**config.mk**
```make
export PLATFORM = asap7
export DESIGN_NAME = spi_slave
export DESIGN_NICKNAME = d
export VERILOG_FILES = /design/src/rtl/spi_slave.sv
export SDC_FILE = /design/constraint.sdc
export NUM_CORES = 1
export LEC_CHECK = 0
export ABC_AREA = 1
export ABC_CLOCK_PERIOD_IN_PS = 409
export BUFFER_PORTS_ARGS = -buffer_cell BUFx2_ASAP7_75t_R
export CAP_MARGIN = 20
export CORE_ASPECT_RATIO = 1.25
export CORE_UTILIZATION = 64
export CORNER = BC
export DETAILED_ROUTE_END_ITERATION = 6
export GPL_TIMING_DRIVEN = 0
export HOLD_SLACK_MARGIN = 5.0
export PLACE_DENSITY = 0.87
export SYNTH_ARGS = -nofsm -noshare
export SYNTH_HDL_FRONTEND = slang
export SYNTH_SLANG_ARGS = --single-unit
```
**constraint.sdc**
```tcl
# times in ps, capacitances in fF
create_clock -name clock -period 409 [get_ports clock]
set_clock_uncertainty 5 [all_clocks]
set_input_delay 0 -clock clock [delete_from_list [all_inputs] [get_ports clock]]
set_output_delay 0 -clock clock [all_outputs]
set_load 2 [all_outputs]
```
**src/rtl/spi_slave.sv**
```systemverilog
`default_nettype none
// spi_slave: oversampled SPI target decoding {read_write, address, data} frames, MSB first.
// Optional SPI_SLAVE_BURST_EN: keep transferring words at address + 1 while SS stays low.
module spi_slave #(
   parameter int DATA_WIDTH    = 16,
   parameter int ADDRESS_WIDTH = 15
) (
   input  logic                     clock,
   input  logic                     reset_n,
   input  logic                     clock_polarity,
   input  logic                     clock_phase,
   input  logic                     serial_clock,
   input  logic                     slave_select,
   input  logic                     master_out_slave_in,
   output logic                     master_in_slave_out,
   output logic                     master_in_slave_out_enable,
   output logic [ADDRESS_WIDTH-1:0] write_address,
   output logic [DATA_WIDTH-1:0]    write_data,
   output logic                     write_valid,
   output logic [ADDRESS_WIDTH-1:0] read_address,
   output logic                     read_request,
   input  logic [DATA_WIDTH-1:0]    read_data,
   input  logic                     read_data_valid,
   output logic                     frame_error,
   output logic                     read_underrun,
   output logic                     busy
);
   localparam int FRAME_MAX = (1 + ADDRESS_WIDTH > DATA_WIDTH) ? 1 + ADDRESS_WIDTH : DATA_WIDTH;
   localparam int CW = $clog2(FRAME_MAX + 1);
   localparam logic [CW-1:0] ADDR_LAST = CW'(ADDRESS_WIDTH);
   localparam logic [CW-1:0] DATA_LAST = CW'(DATA_WIDTH - 1);

   typedef enum logic [2:0] {S_IDLE, S_ADDRESS, S_WAIT_READ, S_DATA, S_DONE} state_t;
   state_t state, state_next, word_end_state;

   logic [2:0]               sclk_pipe, ss_pipe;
   logic [1:0]               mosi_pipe;
   logic [CW-1:0]            bit_count;
   logic [ADDRESS_WIDTH-1:0] addr_shift, address;
   logic [DATA_WIDTH-2:0]    data_shift;
   logic [DATA_WIDTH-1:0]    tx_shift;
   logic                     miso_bit, is_read, word_seen;

   // SS synchronizer resets low so a frame already in progress produces no fall.
   always_ff @(posedge clock) begin
      if (!reset_n) begin
         sclk_pipe <= '0;
         ss_pipe   <= '0;
         mosi_pipe <= '0;
      end else begin
         sclk_pipe <= {sclk_pipe[1:0], serial_clock};
         ss_pipe   <= {ss_pipe[1:0], slave_select};
         mosi_pipe <= {mosi_pipe[0], master_out_slave_in};
      end
   end

   logic mosi_sync, leading, trailing, sample_edge, shift_edge, ss_fall, ss_rise;
   assign mosi_sync   = mosi_pipe[1];
   assign leading     = (sclk_pipe[1] != clock_polarity) && (sclk_pipe[2] == clock_polarity);
   assign trailing    = (sclk_pipe[1] == clock_polarity) && (sclk_pipe[2] != clock_polarity);
   assign sample_edge = clock_phase ? trailing : leading;
   assign shift_edge  = clock_phase ? leading : trailing;
   assign ss_fall     = ss_pipe[2] && !ss_pipe[1];
   assign ss_rise     = !ss_pipe[2] && ss_pipe[1];

   logic [ADDRESS_WIDTH:0]  addr_word;
   logic [DATA_WIDTH-1:0]   data_word;
   logic                    addr_last, data_last, boundary;
   assign addr_word = {addr_shift, mosi_sync};
   assign data_word = {data_shift, mosi_sync};
   assign addr_last = (state == S_ADDRESS) && sample_edge && (bit_count == ADDR_LAST);
   assign data_last = (state == S_DATA) && sample_edge && (bit_count == DATA_LAST);
   // Only reachable in burst mode: SS rising between words ends the frame cleanly.
   assign boundary  = word_seen && (bit_count == '0);

`ifdef SPI_SLAVE_BURST_EN
   assign word_end_state = is_read ? S_WAIT_READ : S_DATA;
`else
   assign word_end_state = S_DONE;
`endif

   always_ff @(posedge clock) begin
      if (!reset_n) state <= S_IDLE;
      else          state <= state_next;
   end

   always_comb begin
      state_next = state;
      if (ss_rise && (state != S_IDLE)) begin
         state_next = S_IDLE;
      end else begin
         case (state)
            S_IDLE:      if (ss_fall) state_next = S_ADDRESS;
            S_ADDRESS:   if (addr_last) state_next = addr_word[ADDRESS_WIDTH] ? S_WAIT_READ : S_DATA;
            S_WAIT_READ: if (read_data_valid || shift_edge) state_next = S_DATA;
            S_DATA:      if (data_last) state_next = word_end_state;
            default:     state_next = state;
         endcase
      end
   end

   always_ff @(posedge clock) begin
      if (!reset_n) begin
         bit_count     <= '0;
         addr_shift    <= '0;
         address       <= '0;
         data_shift    <= '0;
         tx_shift      <= '0;
         miso_bit      <= 1'b0;
         is_read       <= 1'b0;
         word_seen     <= 1'b0;
         write_address <= '0;
         write_data    <= '0;
         write_valid   <= 1'b0;
         read_address  <= '0;
         read_request  <= 1'b0;
         frame_error   <= 1'b0;
         read_underrun <= 1'b0;
      end else begin
         write_valid   <= 1'b0;
         read_request  <= 1'b0;
         frame_error   <= 1'b0;
         read_underrun <= 1'b0;
         if (ss_rise && (state != S_IDLE)) begin
            frame_error <= (state != S_DONE) && !boundary;
            miso_bit    <= 1'b0;
         end else begin
            case (state)
               S_IDLE: begin
                  if (ss_fall) begin
                     bit_count  <= '0;
                     addr_shift <= '0;
                     data_shift <= '0;
                     tx_shift   <= '0;
                     miso_bit   <= 1'b0;
                     word_seen  <= 1'b0;
                  end
               end
               S_ADDRESS: begin
                  if (addr_last) begin
                     bit_count <= '0;
                     is_read   <= addr_word[ADDRESS_WIDTH];
                     address   <= addr_word[ADDRESS_WIDTH-1:0];
                     if (addr_word[ADDRESS_WIDTH]) begin
                        read_request <= 1'b1;
                        read_address <= addr_word[ADDRESS_WIDTH-1:0];
                     end
                  end else if (sample_edge) begin
                     addr_shift <= addr_word[ADDRESS_WIDTH-1:0];
                     bit_count  <= bit_count + 1'b1;
                  end
               end
               S_WAIT_READ: begin
                  if (read_data_valid) begin
                     // A shift edge in the same cycle must already present the MSB.
                     if (shift_edge) begin
                        miso_bit <= read_data[DATA_WIDTH-1];
                        tx_shift <= {read_data[DATA_WIDTH-2:0], 1'b0};
                     end else begin
                        miso_bit <= 1'b0;
                        tx_shift <= read_data;
                     end
                  end else if (shift_edge) begin
                     tx_shift      <= '0;
                     miso_bit      <= 1'b0;
                     read_underrun <= 1'b1;
                  end
               end
               S_DATA: begin
                  if (shift_edge) begin
                     miso_bit <= tx_shift[DATA_WIDTH-1];
                     tx_shift <= {tx_shift[DATA_WIDTH-2:0], 1'b0};
                  end
                  if (data_last) begin
                     bit_count <= '0;
                     miso_bit  <= 1'b0;
                     word_seen <= 1'b1;
                     if (!is_read) begin
                        write_valid   <= 1'b1;
                        write_address <= address;
                        write_data    <= data_word;
                     end
`ifdef SPI_SLAVE_BURST_EN
                     address <= address + 1'b1;
                     if (is_read) begin
                        read_request <= 1'b1;
                        read_address <= address + 1'b1;
                     end
`endif
                  end else if (sample_edge) begin
                     data_shift <= data_word[DATA_WIDTH-2:0];
                     bit_count  <= bit_count + 1'b1;
                  end
               end
               default: ;
            endcase
         end
      end
   end

   assign busy                       = (state != S_IDLE);
   assign master_in_slave_out_enable = busy;
   assign master_in_slave_out        = miso_bit && (state == S_DATA);
endmodule
`default_nettype wire

```
**asap7_excerpts/config.mk**
```make
# From asap7/config.mk (excerpt)
# A value set with ?= is a default, which the design's own settings replace.
export DONT_USE_CELLS          = *x1p*_ASAP7* *xp*_ASAP7*
export DONT_USE_CELLS          += SDF* ICG*
export IO_PLACER_H             ?= M4
export IO_PLACER_V             ?= M5
export MIN_ROUTING_LAYER       ?= M2
export MIN_CLK_ROUTING_LAYER   ?= M4
export MAX_ROUTING_LAYER       ?= M7
```
**asap7_excerpts/tech.lef**
```lef
# From asap7/lef/asap7_tech_1x_201209.lef (excerpt)
LAYER M1
  TYPE ROUTING ;
  DIRECTION VERTICAL ;
  PITCH 0.036 ;
  WIDTH 0.018 ;
END M1
LAYER M2
  TYPE ROUTING ;
  DIRECTION HORIZONTAL ;
  WIDTH 0.018 ;
  PITCH 0.045 0.036 ;
END M2
LAYER M3
  TYPE ROUTING ;
  DIRECTION VERTICAL ;
  PITCH 0.036 ;
  WIDTH 0.018 ;
END M3
LAYER M4
  TYPE ROUTING ;
  DIRECTION HORIZONTAL ;
  PITCH 0.048 ;
  WIDTH 0.024 ;
END M4
LAYER M5
  TYPE ROUTING ;
  DIRECTION VERTICAL ;
  PITCH 0.048 ;
  WIDTH 0.024 ;
END M5
LAYER M6
  TYPE ROUTING ;
  DIRECTION HORIZONTAL ;
  PITCH 0.064 ;
  WIDTH 0.032 ;
END M6
LAYER M7
  TYPE ROUTING ;
  DIRECTION VERTICAL ;
  PITCH 0.064 ;
  WIDTH 0.032 ;
  TYPE ROUTING ;
  DIRECTION VERTICAL ;
END M7
# From asap7/lef/asap7sc7p5t_28_R_1x_220121a.lef (excerpt)
SITE asap7sc7p5t
  CLASS CORE ;
  SIZE 0.054 BY 0.270 ;
END asap7sc7p5t
```
**asap7_excerpts/setRC.tcl**
```tcl
# From asap7/setRC.tcl (excerpt)
# kohm/um and fF/um, for estimates until the routed wires are extracted.
set_layer_rc -layer M2 -resistance 4.62311E-02 -capacitance 1.84542E-01
set_layer_rc -layer M3 -resistance 3.63251E-02 -capacitance 1.53955E-01
set_layer_rc -layer M4 -resistance 2.03083E-02 -capacitance 1.89434E-01
set_layer_rc -layer M5 -resistance 1.93005E-02 -capacitance 1.71593E-01
set_layer_rc -layer M6 -resistance 1.18619E-02 -capacitance 1.76146E-01
set_layer_rc -layer M7 -resistance 1.25311E-02 -capacitance 1.47030E-01
set_wire_rc -signal -resistance 3.23151E-02 -capacitance 1.73323E-01
set_wire_rc -clock -resistance 5.13971E-02 -capacitance 1.44549E-01
```
**asap7_excerpts/cells.lib**
```liberty
/* Parts of the Liberty data used for synthesis and timing (excerpt, values as in the source). It
   holds, for a selection of cell families, the type with the most instances after synthesis (run
   1). Some cells of the worst setup path after layout (run 1) are included. Delay tables are given
   for some arcs of that path. All files have the units and conditions of the first. Everything else
   is left out. */
/* asap7/lib/NLDM/asap7sc7p5t_INVBUF_RVT_FF_nldm_220122.lib.gz */
library (asap7sc7p5t_INVBUF_RVT_FF_nldm_211120) {
  delay_model : table_lookup;
  capacitive_load_unit (1,ff);
  leakage_power_unit : "1pW";
  time_unit : "1ps";
  voltage_unit : "1V";
  nom_temperature : 0;
  nom_voltage : 0.77;
  operating_conditions (PVT_0P77V_0C) {
    process : 1;
    temperature : 0;
    voltage : 0.77;
  }
  lu_table_template (delay_template_7x7_x1) {
    variable_1 : input_net_transition;
    variable_2 : total_output_net_capacitance;
  }
  cell (BUFx2_ASAP7_75t_R) {
    area : 0.0729;
    pin (Y) {
      direction : output;
      function : "A";
      timing () {
        related_pin : "A";
        timing_sense : positive_unate;
        timing_type : combinational;
        cell_rise (delay_template_7x7_x1) {
          index_1 ("5, 10, 20, 40, 80, 160, 320");
          index_2 ("1.44, 2.88, 5.76, 11.52, 23.04, 46.08, 92.16");
          values ( \
            "12.833, 15.1458, 19.2469, 27.0069, 42.2618, 72.6543, 133.354", \
            "14.375, 16.6819, 20.7855, 28.5441, 43.7948, 74.1835, 134.892", \
            "17.1077, 19.4002, 23.4934, 31.2509, 46.5124, 76.8973, 137.61", \
            "20.8177, 23.184, 27.2907, 35.1222, 50.3904, 80.7705, 141.482", \
            "25.6039, 28.1015, 32.3042, 40.0777, 55.4388, 85.8452, 146.558", \
            "31.6728, 34.398, 38.8072, 46.5747, 61.8341, 92.0182, 152.527", \
            "38.4882, 41.6179, 46.4592, 54.3858, 69.8277, 100.137, 160.306" \
          );
        }
      }
    }
    pin (A) {
      direction : input;
      capacitance : 0.577042;
    }
  }
  cell (INVx1_ASAP7_75t_R) {
    area : 0.04374;
    leakage_power () {
      value : 32.6162;
    }
    pin (Y) {
      direction : output;
      function : "!A";
      timing () {
        related_pin : "A";
        timing_sense : negative_unate;
        timing_type : combinational;
        cell_fall (delay_template_7x7_x1) {
          index_1 ("5, 10, 20, 40, 80, 160, 320");
          index_2 ("0.72, 1.44, 2.88, 5.76, 11.52, 23.04, 46.08");
          values ( \
            "4.69356, 6.37879, 9.72935, 16.3992, 29.7051, 56.2699, 109.458", \
            "5.91043, 7.93671, 11.3697, 17.9746, 31.2557, 57.8164, 110.967", \
            "7.4414, 10.1602, 14.3589, 21.2492, 34.4354, 61.0358, 114.182", \
            "9.35102, 13.0167, 18.6943, 27.2499, 40.9069, 67.4718, 120.526", \
            "11.6061, 16.525, 24.021, 35.6269, 53.035, 80.1167, 133.667", \
            "14.0438, 20.6049, 30.6629, 45.8437, 69.4384, 104.651, 159.314", \
            "15.9662, 24.7547, 38.2493, 58.9832, 90.5531, 137.12, 207.424" \
          );
        }
      }
    }
    pin (A) {
      direction : input;
      capacitance : 0.683716;
    }
  }
}
/* asap7/lib/NLDM/asap7sc7p5t_SIMPLE_RVT_FF_nldm_211120.lib.gz */
library (asap7sc7p5t_SIMPLE_RVT_FF_nldm_250407) {
  cell (NOR2x1_ASAP7_75t_R) {
    area : 0.08748;
    cell_leakage_power : 45.8729;
    leakage_power () {
      value : 45.8729;
    }
    pin (Y) {
      direction : output;
      function : "(!A * !B)";
    }
    pin (A) {
      direction : input;
      capacitance : 1.08944;
    }
    pin (B) {
      direction : input;
      capacitance : 1.10419;
    }
  }
}
/* asap7/lib/NLDM/asap7sc7p5t_SEQ_RVT_FF_nldm_220123.lib */
library (asap7sc7p5t_SEQ_RVT_FF_nldm_220123) {
  lu_table_template (delay_template_7x7) {
    variable_1 : input_net_transition;
    variable_2 : total_output_net_capacitance;
  }
  cell (DFFHQNx1_ASAP7_75t_R) {
    area : 0.2916;
    leakage_power () {
      value : 150.698;
    }
    pin (QN) {
      direction : output;
      function : "IQN";
      timing () {
        related_pin : "CLK";
        timing_sense : non_unate;
        timing_type : rising_edge;
        cell_fall (delay_template_7x7) {
          index_1 ("5, 10, 20, 40, 80, 160, 320");
          index_2 ("0.72, 1.44, 2.88, 5.76, 11.52, 23.04, 46.08");
          values ( \
            "32.221, 35.789, 41.5655, 50.4255, 65.2031, 92.4605, 145.878", \
            "33.746, 37.3171, 43.095, 51.954, 66.7169, 93.9906, 147.409", \
            "36.461, 40.0331, 45.8049, 54.6668, 69.46, 96.7046, 150.123", \
            "40.3932, 43.9543, 49.7248, 58.5865, 73.3693, 100.627, 154.045", \
            "45.564, 49.1282, 54.8955, 63.7651, 78.5317, 105.809, 159.231", \
            "52.3004, 55.8437, 61.6145, 70.4879, 85.2735, 112.537, 165.966", \
            "60.604, 64.1543, 69.9242, 78.7897, 93.5819, 120.861, 174.31" \
          );
        }
      }
    }
    pin (CLK) {
      direction : input;
      capacitance : 0.52201;
    }
    pin (D) {
      direction : input;
      capacitance : 0.62135;
    }
    ff (IQN,IQNN) {
      clocked_on : "CLK";
      next_state : "!D";
    }
  }
}
```
Word-level counts from Yosys, hierarchy flattened
Cells that the tools add are included.
Storage, ports and cells
  register bits: 130
  input port bits: 24
  output and inout port bits: 53
  word-level logic and storage cells: 125
Operators by class
  add/sub/neg operators: 1
  equal/unequal tests: 20
  mux-type cells: 38
  bitwise logic cells: 8
  reductions and logical operators: 39
Operator list (count)
  two-way mux 16 bit: 5
  two-way mux 15 bit: 5
  one-hot mux 15 bit (2 select lines): 2
  one-hot mux 16 bit (3 select lines): 1
  two-way mux 5 bit: 4
  AND reduction 5 bit: 4
  != test 2 bit (second input constant): 9
  AND reduction 4 bit: 4
  one-hot mux 5 bit (3 select lines): 1
  two-way mux 1 bit: 13
  logical AND 1 bit: 12
  two-way mux 3 bit: 4
  one-hot mux 3 bit (4 select lines): 1
  OR reduction 4 bit: 3
  != test 3 bit (second input constant): 3
  nonzero test 3 bit: 3
  NOT 1 bit: 8
  == test 3 x 2 -> 1 bit (second input constant): 2
  AND reduction 3 bit: 2
  adder 5 x 1 -> 5 bit (second input constant): 1
  == test 5 x 4 -> 1 bit (second input constant): 1
  logical NOT 5 bit: 1
  nonzero test 2 bit: 2
  nonzero test 4 bit: 1
  10 further kinds: 14

Logic depth before layout (Yosys ltp)
Gate-level depths: netlist (run 1).
  depth after elaboration: 7
  mapped depth: 11
  gate-level depth less buffers: 9

Least setup slack after synthesis (run 1)
No wires, ideal clock.
  path kind: register to register
  start point: register state[0]
  end point: register data_shift[12]
  library setup time: 15.2 ps
  arrival: 215.4 ps
  required time: 388.8 ps
  slack: 173.4 ps
  stages on the path, launching flop included: 11
  buffers on the path: 4
  clock period less this slack: 235.6 ps
  cell sequence: DFFHQNx1 -> INVx1 -> AND3x1 -> BUFx3 -> INVx1 -> BUFx4f -> BUFx4f -> BUFx4f -> NOR2x1 -> NOR2x1 -> NOR2x1
On the way
  word-level cells in the longest chain between the ends: 5
  elaborated cells between the ends (all ways): 13
  classes of those cells: eq/ne (4); mux (1); bitwise (1); reduce/logical (7)
Ends and longest elaborated chain
  start, declared: line 34  | state_t state, state_next, word_end_state;
  start signal, assigned: line 84  | else state <= state_next;
  == test 3 x 2 -> 1 bit: line 72, 128
  logical AND 1 bit (2 in a row): line 72  | assign data_last = (state == S_DATA) && sample_edge && (bit_count == DATA_LAST);
  != test 2 bit (no line)
  AND reduction 5 bit (no line)
  end signal, assigned: line 191  | data_shift <= data_word[DATA_WIDTH-2:0];
  end, declared: line 40  | logic [DATA_WIDTH-2:0] data_shift;
Parallel ways exist; a longest one is shown, timed or not.
A chain may end at the register's enable or synchronous reset.

Final worst setup path (run 1)
  start point: register state[0]
  end point: output master_in_slave_out
On the way
  word-level cells in the longest chain between the ends: 2
Ends and longest elaborated chain
  == test 3 x 2 -> 1 bit: line 203  | assign master_in_slave_out = miso_bit && (state == S_DATA);
  logical AND 1 bit: line 203
  end, declared: line 15  | output logic master_in_slave_out,
Every way passes these cells.

The excerpt's cells in the synthesized netlist (run 1)
Cells by type
  NOR2x1: count 131, area of all instances 11.460 µm²
  DFFHQNx1: count 130, area of all instances 37.908 µm²
  INVx1: count 92, area of all instances 4.024 µm²
  BUFx2: count 31, area of all instances 2.260 µm²
  types not in the excerpt (27): count 394, area of all instances 44.790 µm²
  total: count 778, area of all instances 100.442 µm²

Worst setup path after layout (run 1), arc by arc
With extracted wires. A load is pins plus wire; the timer also models wire resistance, so a delay can differ from the table's value at that load.
Start of the path
  path kind: register to output
  clock arrival at the launching flip-flop: 61.0 ps
Arc by arc
  DFFHQNx1: timing arc CLK to QN, edges rise to fall, input wire delay 0.0 ps, input transition 11.1 ps, fanout 6, load capacitance 5.95 fF, arc delay 52.4 ps, arrival at the output 113.5 ps
  INVx1: timing arc A to Y, edges fall to rise, input wire delay 0.7 ps, input transition 40.3 ps, fanout 6, load capacitance 5.46 fF, arc delay 29.5 ps, arrival at the output 143.7 ps
  AND3x1: timing arc A to Y, edges rise to rise, input wire delay 0.4 ps, input transition 40.9 ps, fanout 1, load capacitance 0.82 fF, arc delay 23.7 ps, arrival at the output 167.8 ps
  BUFx3: timing arc A to Y, edges rise to rise, input wire delay 0.1 ps, input transition 10.2 ps, fanout 7, load capacitance 8.22 fF, arc delay 19.7 ps, arrival at the output 187.5 ps
  INVx1: timing arc A to Y, edges rise to fall, input wire delay 0.7 ps, input transition 20.3 ps, fanout 2, load capacitance 1.85 fF, arc delay 11.4 ps, arrival at the output 199.5 ps
  BUFx4f: timing arc A to Y, edges fall to fall, input wire delay 0.1 ps, input transition 14.3 ps, fanout 10, load capacitance 14.11 fF, arc delay 22.3 ps, arrival at the output 221.9 ps
  BUFx4f: timing arc A to Y, edges fall to fall, input wire delay 1.5 ps, input transition 23.2 ps, fanout 10, load capacitance 14.51 fF, arc delay 24.8 ps, arrival at the output 248.2 ps
  BUFx4f: timing arc A to Y, edges fall to fall, input wire delay 2.7 ps, input transition 24.8 ps, fanout 10, load capacitance 12.50 fF, arc delay 24.7 ps, arrival at the output 275.6 ps
  NOR2x1: timing arc B to Y, edges fall to rise, input wire delay 0.3 ps, input transition 20.4 ps, fanout 1, load capacitance 0.63 fF, arc delay 8.8 ps, arrival at the output 284.7 ps
  BUFx2: timing arc A to Y, edges rise to rise, input wire delay 0.0 ps, input transition 11.2 ps, fanout 1, load capacitance 2.22 fF, arc delay 15.8 ps, arrival at the output 300.6 ps
At the end point
  arrival: 300.9 ps
  required time: 404.0 ps
  slack: 103.1 ps

==> flow_summary.ini, run 1 <==
[run_status]
status = complete, no violations

[critical_path]
critPathKind = reg2out
crit_fanout = 10
startpoint_type = register
cp-startpoint = state[0]
reg2reg_slack_ps = 110
worstPathArrival_ps = 301
crit_path_end = master_in_slave_out
r2r_end = tx_shift[13]
critPathCaptureType = output pin
cp.required_ps = 404
worstReg2RegStart = state[0]
rr_worst_depth = 15

[place]
io_buffers = 75
dp_hpwl_mm = 1.37
globalplace.congestion = 0.548
dpl-instance-area_um2 = 109
place_inst = 955

[worst_hold_path]
hold_path.class = in2reg

[final_layout]
fin_nets = 1017
drive_gt1_share_pct = 34.0
synthToLayoutAreaGrowth_pct = 22.6
fin_area_um2 = 123
fillCellCount = 644
seqCellArea_um2 = 37.9
multi_input_area_um2 = 53.7
n_antenna_cell = 0
fin_cells = 1108

[grt]
grt_overflow_total = 0
grt_pass1_wl_mm = 3.29
grt_max_degree = 17
grtUsageTotal_pct = 11.8
grt_pass1_vias = 7163

[routing]
wl_m4_um = 131
drt-initial-drc-count = 61
antenna_left = 0
vias = 7313
routedWlPerCell_um = 1.81
wl_m3_mm = 1.09
wl_m2_um = 710
drc = 0
drt-total-wl_mm = 2.00
drtPass1Iterations = 2
viasPerCell = 6.60

[synthesis]
synth.area.top_cells = DFFHQNx1, NOR2x1, OAI21x1
synth_seq_cells = 130
synthArstFlopShare_pct = 0
synth_nets = 802
synth_ff_type = DFFHQNx1
ys.warnings.count = 1
ys_seq_area_share_pct = 37.7
ys_types = 31
synth_top_area_cell = DFFHQNx1
yosysMostFrequentCell = NOR2x1
syn_inst = 778
avgSynthCellArea_um2 = 0.129
syn_area_um2 = 100
synth_commonest_cells = NOR2x1, DFFHQNx1, INVx1, OAI21x1, AOI21x1
synth_top_area_share_pct = 37.7

[cts]
htreeDepth = 4
clock_path_buffers = 2
post_cts_resized = 0
cts_tree = built
ctsHoldBuffers = 121
post_cts.repair.setup_buffers = 0
clockRootBuffer = BUFx4
cts_buffers = 17
clk_pin_slew_ps = 15
clock_latency_ps = 64
clock-sinks = 130

[power]
p_per_area_mw_per_mm2 = 14800
p_leak_nw = 76.7
peakVddDrop_uv = 10300
total_power_w = 0.00182

[job]
cap_viol_max_count = 0

[floorplanning]
rows = 51
io_pins = 77
die_w_um = 13.2
dieArea_um2 = 211
start_util_pct = 65.3
die_h_um = 16.0
core_area_um2 = 154

[sta]
rsz0062_at_grt = no
slew_viol_final = 0
whs_ps = 8.73
fin_tns_setup_ps = 0
period_share_pct = 74.8
setup_viol = 0
clock.fmax_mhz = 3270
final-hold-violation-count = 0
relSlewSlack_pct = 75.4
worst_pin_slew_ps = 78.6
period_needed_ps = 306
[final cells by class]
cell class              instances  share of cell area, %
repair buffers                196                   11.6
multi-input cells             498                   43.6
inverters                      95                   3.41
plain buffers                  55                   3.78
well taps                     102                   2.42
clock buffers                  27                   4.06
clock inverters                 5                  0.332
flip-flops and latches        130                   30.8
[report_power, final]
group          total [W]  internal, W  switching (W)  leakage (nW)
clock network   0.000541     0.000338       0.000203          4.94
logic           0.000621     0.000259       0.000362          50.4
registers       0.000661     0.000607      0.0000543          21.4
[state kept, by name (all words and copies together), names as in the netlist, 2 cells and up]
name / flops
state: 3
mosi_pipe: 2
addr_shift: 15
address: 15
write_data: 16
ss_pipe: 3
sclk_pipe: 3
tx_shift: 16
data_shift: 15
write_address: 15
read_address: 15
bit_count: 5
[stage by stage]
step                      setup slack [ps]  utilization, %
final                                  103            80.0
after global routing                  92.0            80.0
after CTS                              105            80.0
after detailed placement               152            70.7
after global placement                 154            70.7
after floorplan                        173               -
[layout by cell type, fill, tap and decap left out, types with 21 or more instances in the layout]
cell,netlist,layout
OA21x2,21,21
NOR2x1,131,131
BUFx2,31,229
AND2x2,21,21
NAND3x1,33,33
INVx1,92,92
AND3x1,55,55
AOI211x1,30,30
OAI21x1,63,63
AOI21x1,59,59
NAND2x1,46,46
DFFHQNx1,130,130
[worst max-delay path, stage by stage (launching register included)]
cell and delay [ps]:
DFFHQNx1 52, INVx1 30, AND3x1 24, BUFx3 20, INVx1 11, BUFx4f 22
BUFx4f 25, BUFx4f 25, NOR2x1 9, BUFx2 16
[worst min path at each step]
stage / start / end / slack, ps / cells after the start
final: read_data[6] / tx_shift[6] / 9 / 9
after detailed placement: slave_select / ss_pipe[0] / 9 / 2
after global routing: clock_phase / read_underrun / 7 / 7
after CTS: clock_phase / read_underrun / 6 / 7
after global placement: serial_clock / sclk_pipe[0] / 9 / 2
after floorplan: master_out_slave_in / mosi_pipe[0] / -3 / 1
[metal layers]
metal  up-vias  global-route usage (%)  share of wire (%)
M5           0                    3.75                3.4
M6           0                       0                  0
M7           -                       0                  0
M4          75                    3.54                6.5
M1        2948                       -                  -
M2        3941                    23.6                 35
M3         349                    26.2                 55
[cells by family (layout without fill, tap and decap cells)]
kind of cell             count (synthesis)  in the layout  share of synthesized area, %
AO/OA/AOI/OAI                          192            192                          23.2
AND/OR/NAND/NOR                        301            301                          29.5
adder cells (fa/ha/maj)                  1              1                         0.131
flip-flops                             130            130                          37.7
XOR/XNOR                                 4              4                         0.639
buffers and inverters                  150            378                          8.81
No activity file was read; power rests on OpenSTA's default activity.
==> run 2: changes to the inputs <==
ABC_AREA = 0   (was 1)
ABC_CLOCK_PERIOD_IN_PS = 290   (was 409)
CORE_UTILIZATION = 59   (was 64)
PLACE_DENSITY = 0.82   (was 0.87)
clock period = 290 ps   (was 409 ps; I/O delays follow)
==> run 2 against run 1 <==
Net effect:
- cell area fell by 9.2%
- sequential share of layout area up 3.1 points
- die area shrank 3.2%
- critical path type is now reg2reg
- critical path depth decreased by 1
- synthesized cell count decreased by 11%
- sequential cell count is the same
==> flow_summary.ini, run 2 <==
[synthesis]
ys_types = 30
synth_ff_type = DFFHQNx1
ys_seq_area_share_pct = 42.5
syn_area_um2 = 89.1
synth_top_area_share_pct = 42.5
synth_top_area_cell = DFFHQNx1
synth_commonest_cells = DFFHQNx1, OA211x2, INVx1, AO21x1, BUFx2
ys.warnings.count = 1
synth.area.top_cells = DFFHQNx1, OA211x2, AO21x1
avgSynthCellArea_um2 = 0.129
synth_nets = 714
synth_seq_cells = 130
synthArstFlopShare_pct = 0
syn_inst = 690
yosysMostFrequentCell = DFFHQNx1

[cts]
post_cts_resized = 0
clock-sinks = 130
clock_path_buffers = 2
cts_tree = built
clock_latency_ps = 62
htreeDepth = 4
post_cts.repair.setup_buffers = 0
clk_pin_slew_ps = 11
cts_buffers = 17
clockRootBuffer = BUFx4

[critical_path]
critPathKind = reg2reg
slowest_stage = DFFHQNx1
r2r_end = tx_shift[0]
cp.required_ps = 338
critical-path-max-stage-delay_ps = 52
rr_worst_depth = 8
startpoint_type = register
crit_chain = BUFx2 -> OR3x1 -> AO211x2 -> BUFx2 -> AND5x1 -> BUFx2 -> OA21x2 -> BUFx2
reg2reg_slack_ps = 23
path_common_cell = BUFx2
worstReg2RegStart = state[0]
critPathCaptureType = register
crit_family = buffers and inverters
crit_fanout = 10
cp_num_buf_inv = 4
worstPathArrival_ps = 314

[sta]
period_needed_ps = 267
final-hold-violation-count = 0
period_share_pct = 92.0
worst_pin_slew_ps = 55.7
rsz0062_at_grt = no
clock.fmax_mhz = 3750
fin_tns_setup_ps = 0
slew_viol_final = 0
setup_viol = 0
relSlewSlack_pct = 82.6

[routing]
drt-initial-drc-count = 162
drtPass1Iterations = 4
routedWlPerCell_um = 1.91
antenna_left = 0
drt-total-wl_mm = 1.92
drc = 0
vias = 7011
viasPerCell = 6.98

[final_layout]
mostFrequentLayoutCell = BUFx2
fin_nets = 915
n_antenna_cell = 0
fillCellCount = 674
drive_gt1_share_pct = 50.7
fin_cells = 1004
synthToLayoutAreaGrowth_pct = 25.4
fin_area_um2 = 112
fin_util_pct = 75.5
final_cell_mix = BUFx2, DFFHQNx1, OA211x2, INVx1, AO21x1
largest_registers = tx_shift (16), write_data (16)

[grt]
grt_pass1_vias = 6678
grt_pass1_wl_mm = 3.07
grt_use_m4_pct = 3.81
grt_max_degree = 17
grt_overflow_total = 0
use_m3_pct = 26.9
grtUsageTotal_pct = 11.6
grt_use_m2_pct = 21.7
busiest_layer = M3

[worst_hold_path]
hold_path.class = in2reg
whs_endpoint = tx_shift[0]
worstHoldStart = read_data[0]
hold_depth = 7

[floorplanning]
io_pins = 77
dieArea_um2 = 204
die_h_um = 15.7
rows = 50
core_area_um2 = 148
start_util_pct = 60.2
die_w_um = 13.0

[power]
p_leak_nw = 80.1
peakVddDrop_uv = 11000
p_per_area_mw_per_mm2 = 15100

[job]
cap_viol_max_count = 0

[run_status]
status = complete, no violations

[place]
io_buffers = 76
globalplace.congestion = 0.543
place_inst = 866
dpl-instance-area_um2 = 97.6
dp_hpwl_mm = 1.28
run 2: logic make-up (layout without fill, tap and decap cells):
kind of cell    after synthesis  after routing  synth area share (%)
buf+inv                     168            382                  10.5
xor+xnor                      3              3                 0.540
compound gates              245            245                  31.6
flops                       130            130                  42.5
simple gates                144            144                  14.8
run 2: final cells by class:
| class | instances | area, µm² | share of cell area [%] |
|---|---|---|---|
| Buffer | 57 | 4.49 | 4.02 |
| Tap cell | 100 | 2.92 | 2.61 |
| Clock inverter | 2 | 0.146 | 0.130 |
| Inverter | 111 | 4.86 | 4.34 |
| Timing Repair Buffer | 182 | 13.3 | 11.9 |
| Multi-Input combinational cell | 392 | 41.9 | 37.4 |
| Sequential cell | 130 | 37.9 | 33.9 |
| Clock buffer | 30 | 6.34 | 5.67 |
run 2: worst max path at each step:
stage	startpoint	endpoint	slack (ps)	cells after the start
detailed placement	state[0]	tx_shift[0]	48	6
finish	state[0]	tx_shift[0]	23	8
global placement	state[0]	tx_shift[0]	48	6
floorplan	bit_count[2]	address[10]	61	7
global route	state[0]	tx_shift[0]	18	8
CTS	state[0]	tx_shift[0]	27	8
run 2: repair_timing:
action / in CTS / in global routing
endpoints found under the setup margin: 0 / 0
hold buffers: 106 / 0
hold endpoints to repair: 61 / 0
run 2: stage by stage:
step	hold WS, ps	worst slack (ps)	total power (W)
2_1_floorplan	-2.85	60.9	0.000773
3_3_place_gp	9.08	48.3	0.000790
3_5_place_dp	8.96	47.8	0.000791
4_1_cts	10.7	27.0	0.00169
5_1_grt	10.3	17.9	0.00172
6_report	13.0	23.3	0.00169
run 2: layer usage:
layer  part of all wire (%)  wire length [µm]  vias to the layer above
M3                       56              1080                      387
M5                      3.0                57                        0
M2                       32               621                     3761
M7                        0                 0                        -
M6                        0                 0                        0
M1                        -                 -                     2794
M4                      8.3               158                       69
run 2: tightest hold or removal path, cell delays in order:
cell	delay [ps]
BUFx2	10
BUFx2	12
BUFx2	13
AND5x1	14
BUFx2	12
OA21x2	16
BUFx2	12
run 2: power breakdown:
group          total (W)  leakage (nW)  internal, W  switching [W]
clock           0.000895          6.16     0.000614       0.000281
sequential      0.000690          21.4     0.000685     0.00000524
combinational   0.000108          52.5    0.0000525      0.0000552
total            0.00169          80.1      0.00135       0.000341
==> run 3: changes to the inputs <==
CELL_PAD_IN_SITES_DETAIL_PLACEMENT = 1   (was default)
CELL_PAD_IN_SITES_GLOBAL_PLACEMENT = 1   (was default)
CORE_UTILIZATION = 47   (was 59)
PLACE_DENSITY = default   (was 0.82)
PLACE_DENSITY_LB_ADDON = 0.1   (was default)
==> run 3 against run 2 <==
Net effect:
- count of clock-buffer cells in the layout down 5
- wire length increased by 9.9%
- setup slack gained 0.84 ps
- cell count increased by 1.1%
- hold slack got worse by 0.99 ps
- combinational power is essentially flat
- register-to-register slack about the same
- maximum frequency increased by 0.32%
==> flow_summary.ini, run 3 (synthesis gave the netlist of run 2 again) <==
[routing]
drt-total-wl_mm = 2.10
wl_m3_mm = 1.19
drtPass1Iterations = 4
vias = 6945
drc = 0
drt-initial-drc-count = 152
routedWlPerCell_um = 2.07
top_layer_used = M5
viasPerCell = 6.84
antenna_left = 0
wl_m4_um = 106
wl_m2_um = 764

[critical_path]
crit_fanout = 10
cp.required_ps = 339
reg2reg_slack_ps = 24
critPathCaptureType = register
rr_worst_depth = 8
startpoint_type = register
worstReg2RegStart = state[0]
r2r_end = tx_shift[0]
worstPathArrival_ps = 315
critPathKind = reg2reg

[sta]
fin_tns_setup_ps = 0
rsz0062_at_grt = no
slew_viol_final = 0
fin_ws_ps = 24.1
period_share_pct = 91.7
worst_pin_slew_ps = 57.8
period_needed_ps = 266
final-hold-violation-count = 0
clock.fmax_mhz = 3760
relSlewSlack_pct = 81.9
setup_viol = 0

[cts]
clk_pin_slew_ps = 12
ctsHoldBuffers = 105
cts_tree = built
post_cts.repair.setup_buffers = 0
clock_latency_ps = 63
post_cts_resized = 0
cts_buffers = 17
clock-sinks = 130
htreeDepth = 4
clockRootBuffer = BUFx4
clock_path_buffers = 2

[grt]
grt_max_degree = 17
grt_pass1_wl_mm = 3.38
grt_pass1_vias = 7006
grt_overflow_total = 0
grtUsageTotal_pct = 10.5

[worst_hold_path]
worstHoldStart = read_data[4]
whs_endpoint = tx_shift[4]
hold_depth = 8
hold_path.class = in2reg

[power]
p_leak_nw = 80.8
p_per_area_mw_per_mm2 = 15800
peakVddDrop_uv = 5690
total_power_w = 0.00178

[floorplanning]
die_h_um = 17.4
dieArea_um2 = 249
rows = 56
die_w_um = 14.3
core_area_um2 = 185
start_util_pct = 48.1
io_pins = 77

[final_layout]
fin_cells = 1015
seqCellArea_um2 = 37.9
fin_area_um2 = 113
fin_nets = 914
drive_gt1_share_pct = 50.6
mostFrequentLayoutCell = BUFx2
final_cell_mix = BUFx2, DFFHQNx1, OA211x2, INVx1, AO21x1
fillCellCount = 1405
n_antenna_cell = 0
largest_registers = tx_shift (16), write_data (16)
multi_input_area_um2 = 41.9
synthToLayoutAreaGrowth_pct = 26.7

[place]
dpl-instance-area_um2 = 97.9
place_ws_ps = 48.4
place_inst = 878
globalplace.congestion = 0.543
dp_hpwl_mm = 1.45
io_buffers = 76

[run_status]
status = complete, no violations

[job]
cap_viol_max_count = 0
[run 3: cell count changes in the layout (fill, tap and decap cells not counted), sizes merged]
cell / before / now
BUF: 269 / 263
CKINVDC: 0 / 1
INV: 113 / 117
[run 3: final cells by class]
| class | instances | share of cell area [%] |
|---|---|---|
| timing repair buffer | 181 | 11.7 |
| tap | 112 | 2.89 |
| clock buffer | 25 | 5.72 |
| inverter | 111 | 4.30 |
| multi-input combinational | 392 | 37.1 |
| sequential | 130 | 33.6 |
| clock inverter | 7 | 0.800 |
| buffer | 57 | 3.98 |
[run 3: metal layers]
layer,track usage (%),vias to the layer above
M1,-,2792
M2,20.0,3860
M3,25.0,242
M4,3.10,51
M5,2.20,0
M6,0,0
M7,0,-
[run 3: worst max path at each step]
stage / from / end / cells past startpoint
after floorplan: bit_count[2] / address[10] / 7
after global placement: state[0] / tx_shift[0] / 6
after detailed placement: state[1] / address[11] / 8
after CTS: state[0] / tx_shift[0] / 8
after global routing: state[0] / tx_shift[0] / 8
final: state[0] / tx_shift[0] / 8
[run 3: power by group]
group | switching, W | total [W] | internal, W
clock network | 0.000317 | 0.000981 | 0.000664
logic | 0.0000557 | 0.000108 | 0.0000525
registers | 0.00000521 | 0.000689 | 0.000684
[run 3: worst max-delay path, stage by stage, from the launching register on]
cell and delay, ps:
DFFHQNx1 53, BUFx2 33, OR3x1 29, AO211x2 37
BUFx2 25, AND5x1 31, BUFx2 14, OA21x2 15
BUFx2 13
[run 3: stage by stage]
step,utilization (%),hold slack [ps]
floorplan,-,-2.85
global placement,52.8,8.73
detailed placement,52.8,8.95
CTS,60.9,8.68
global route,60.9,9.87
finish,60.9,12.1
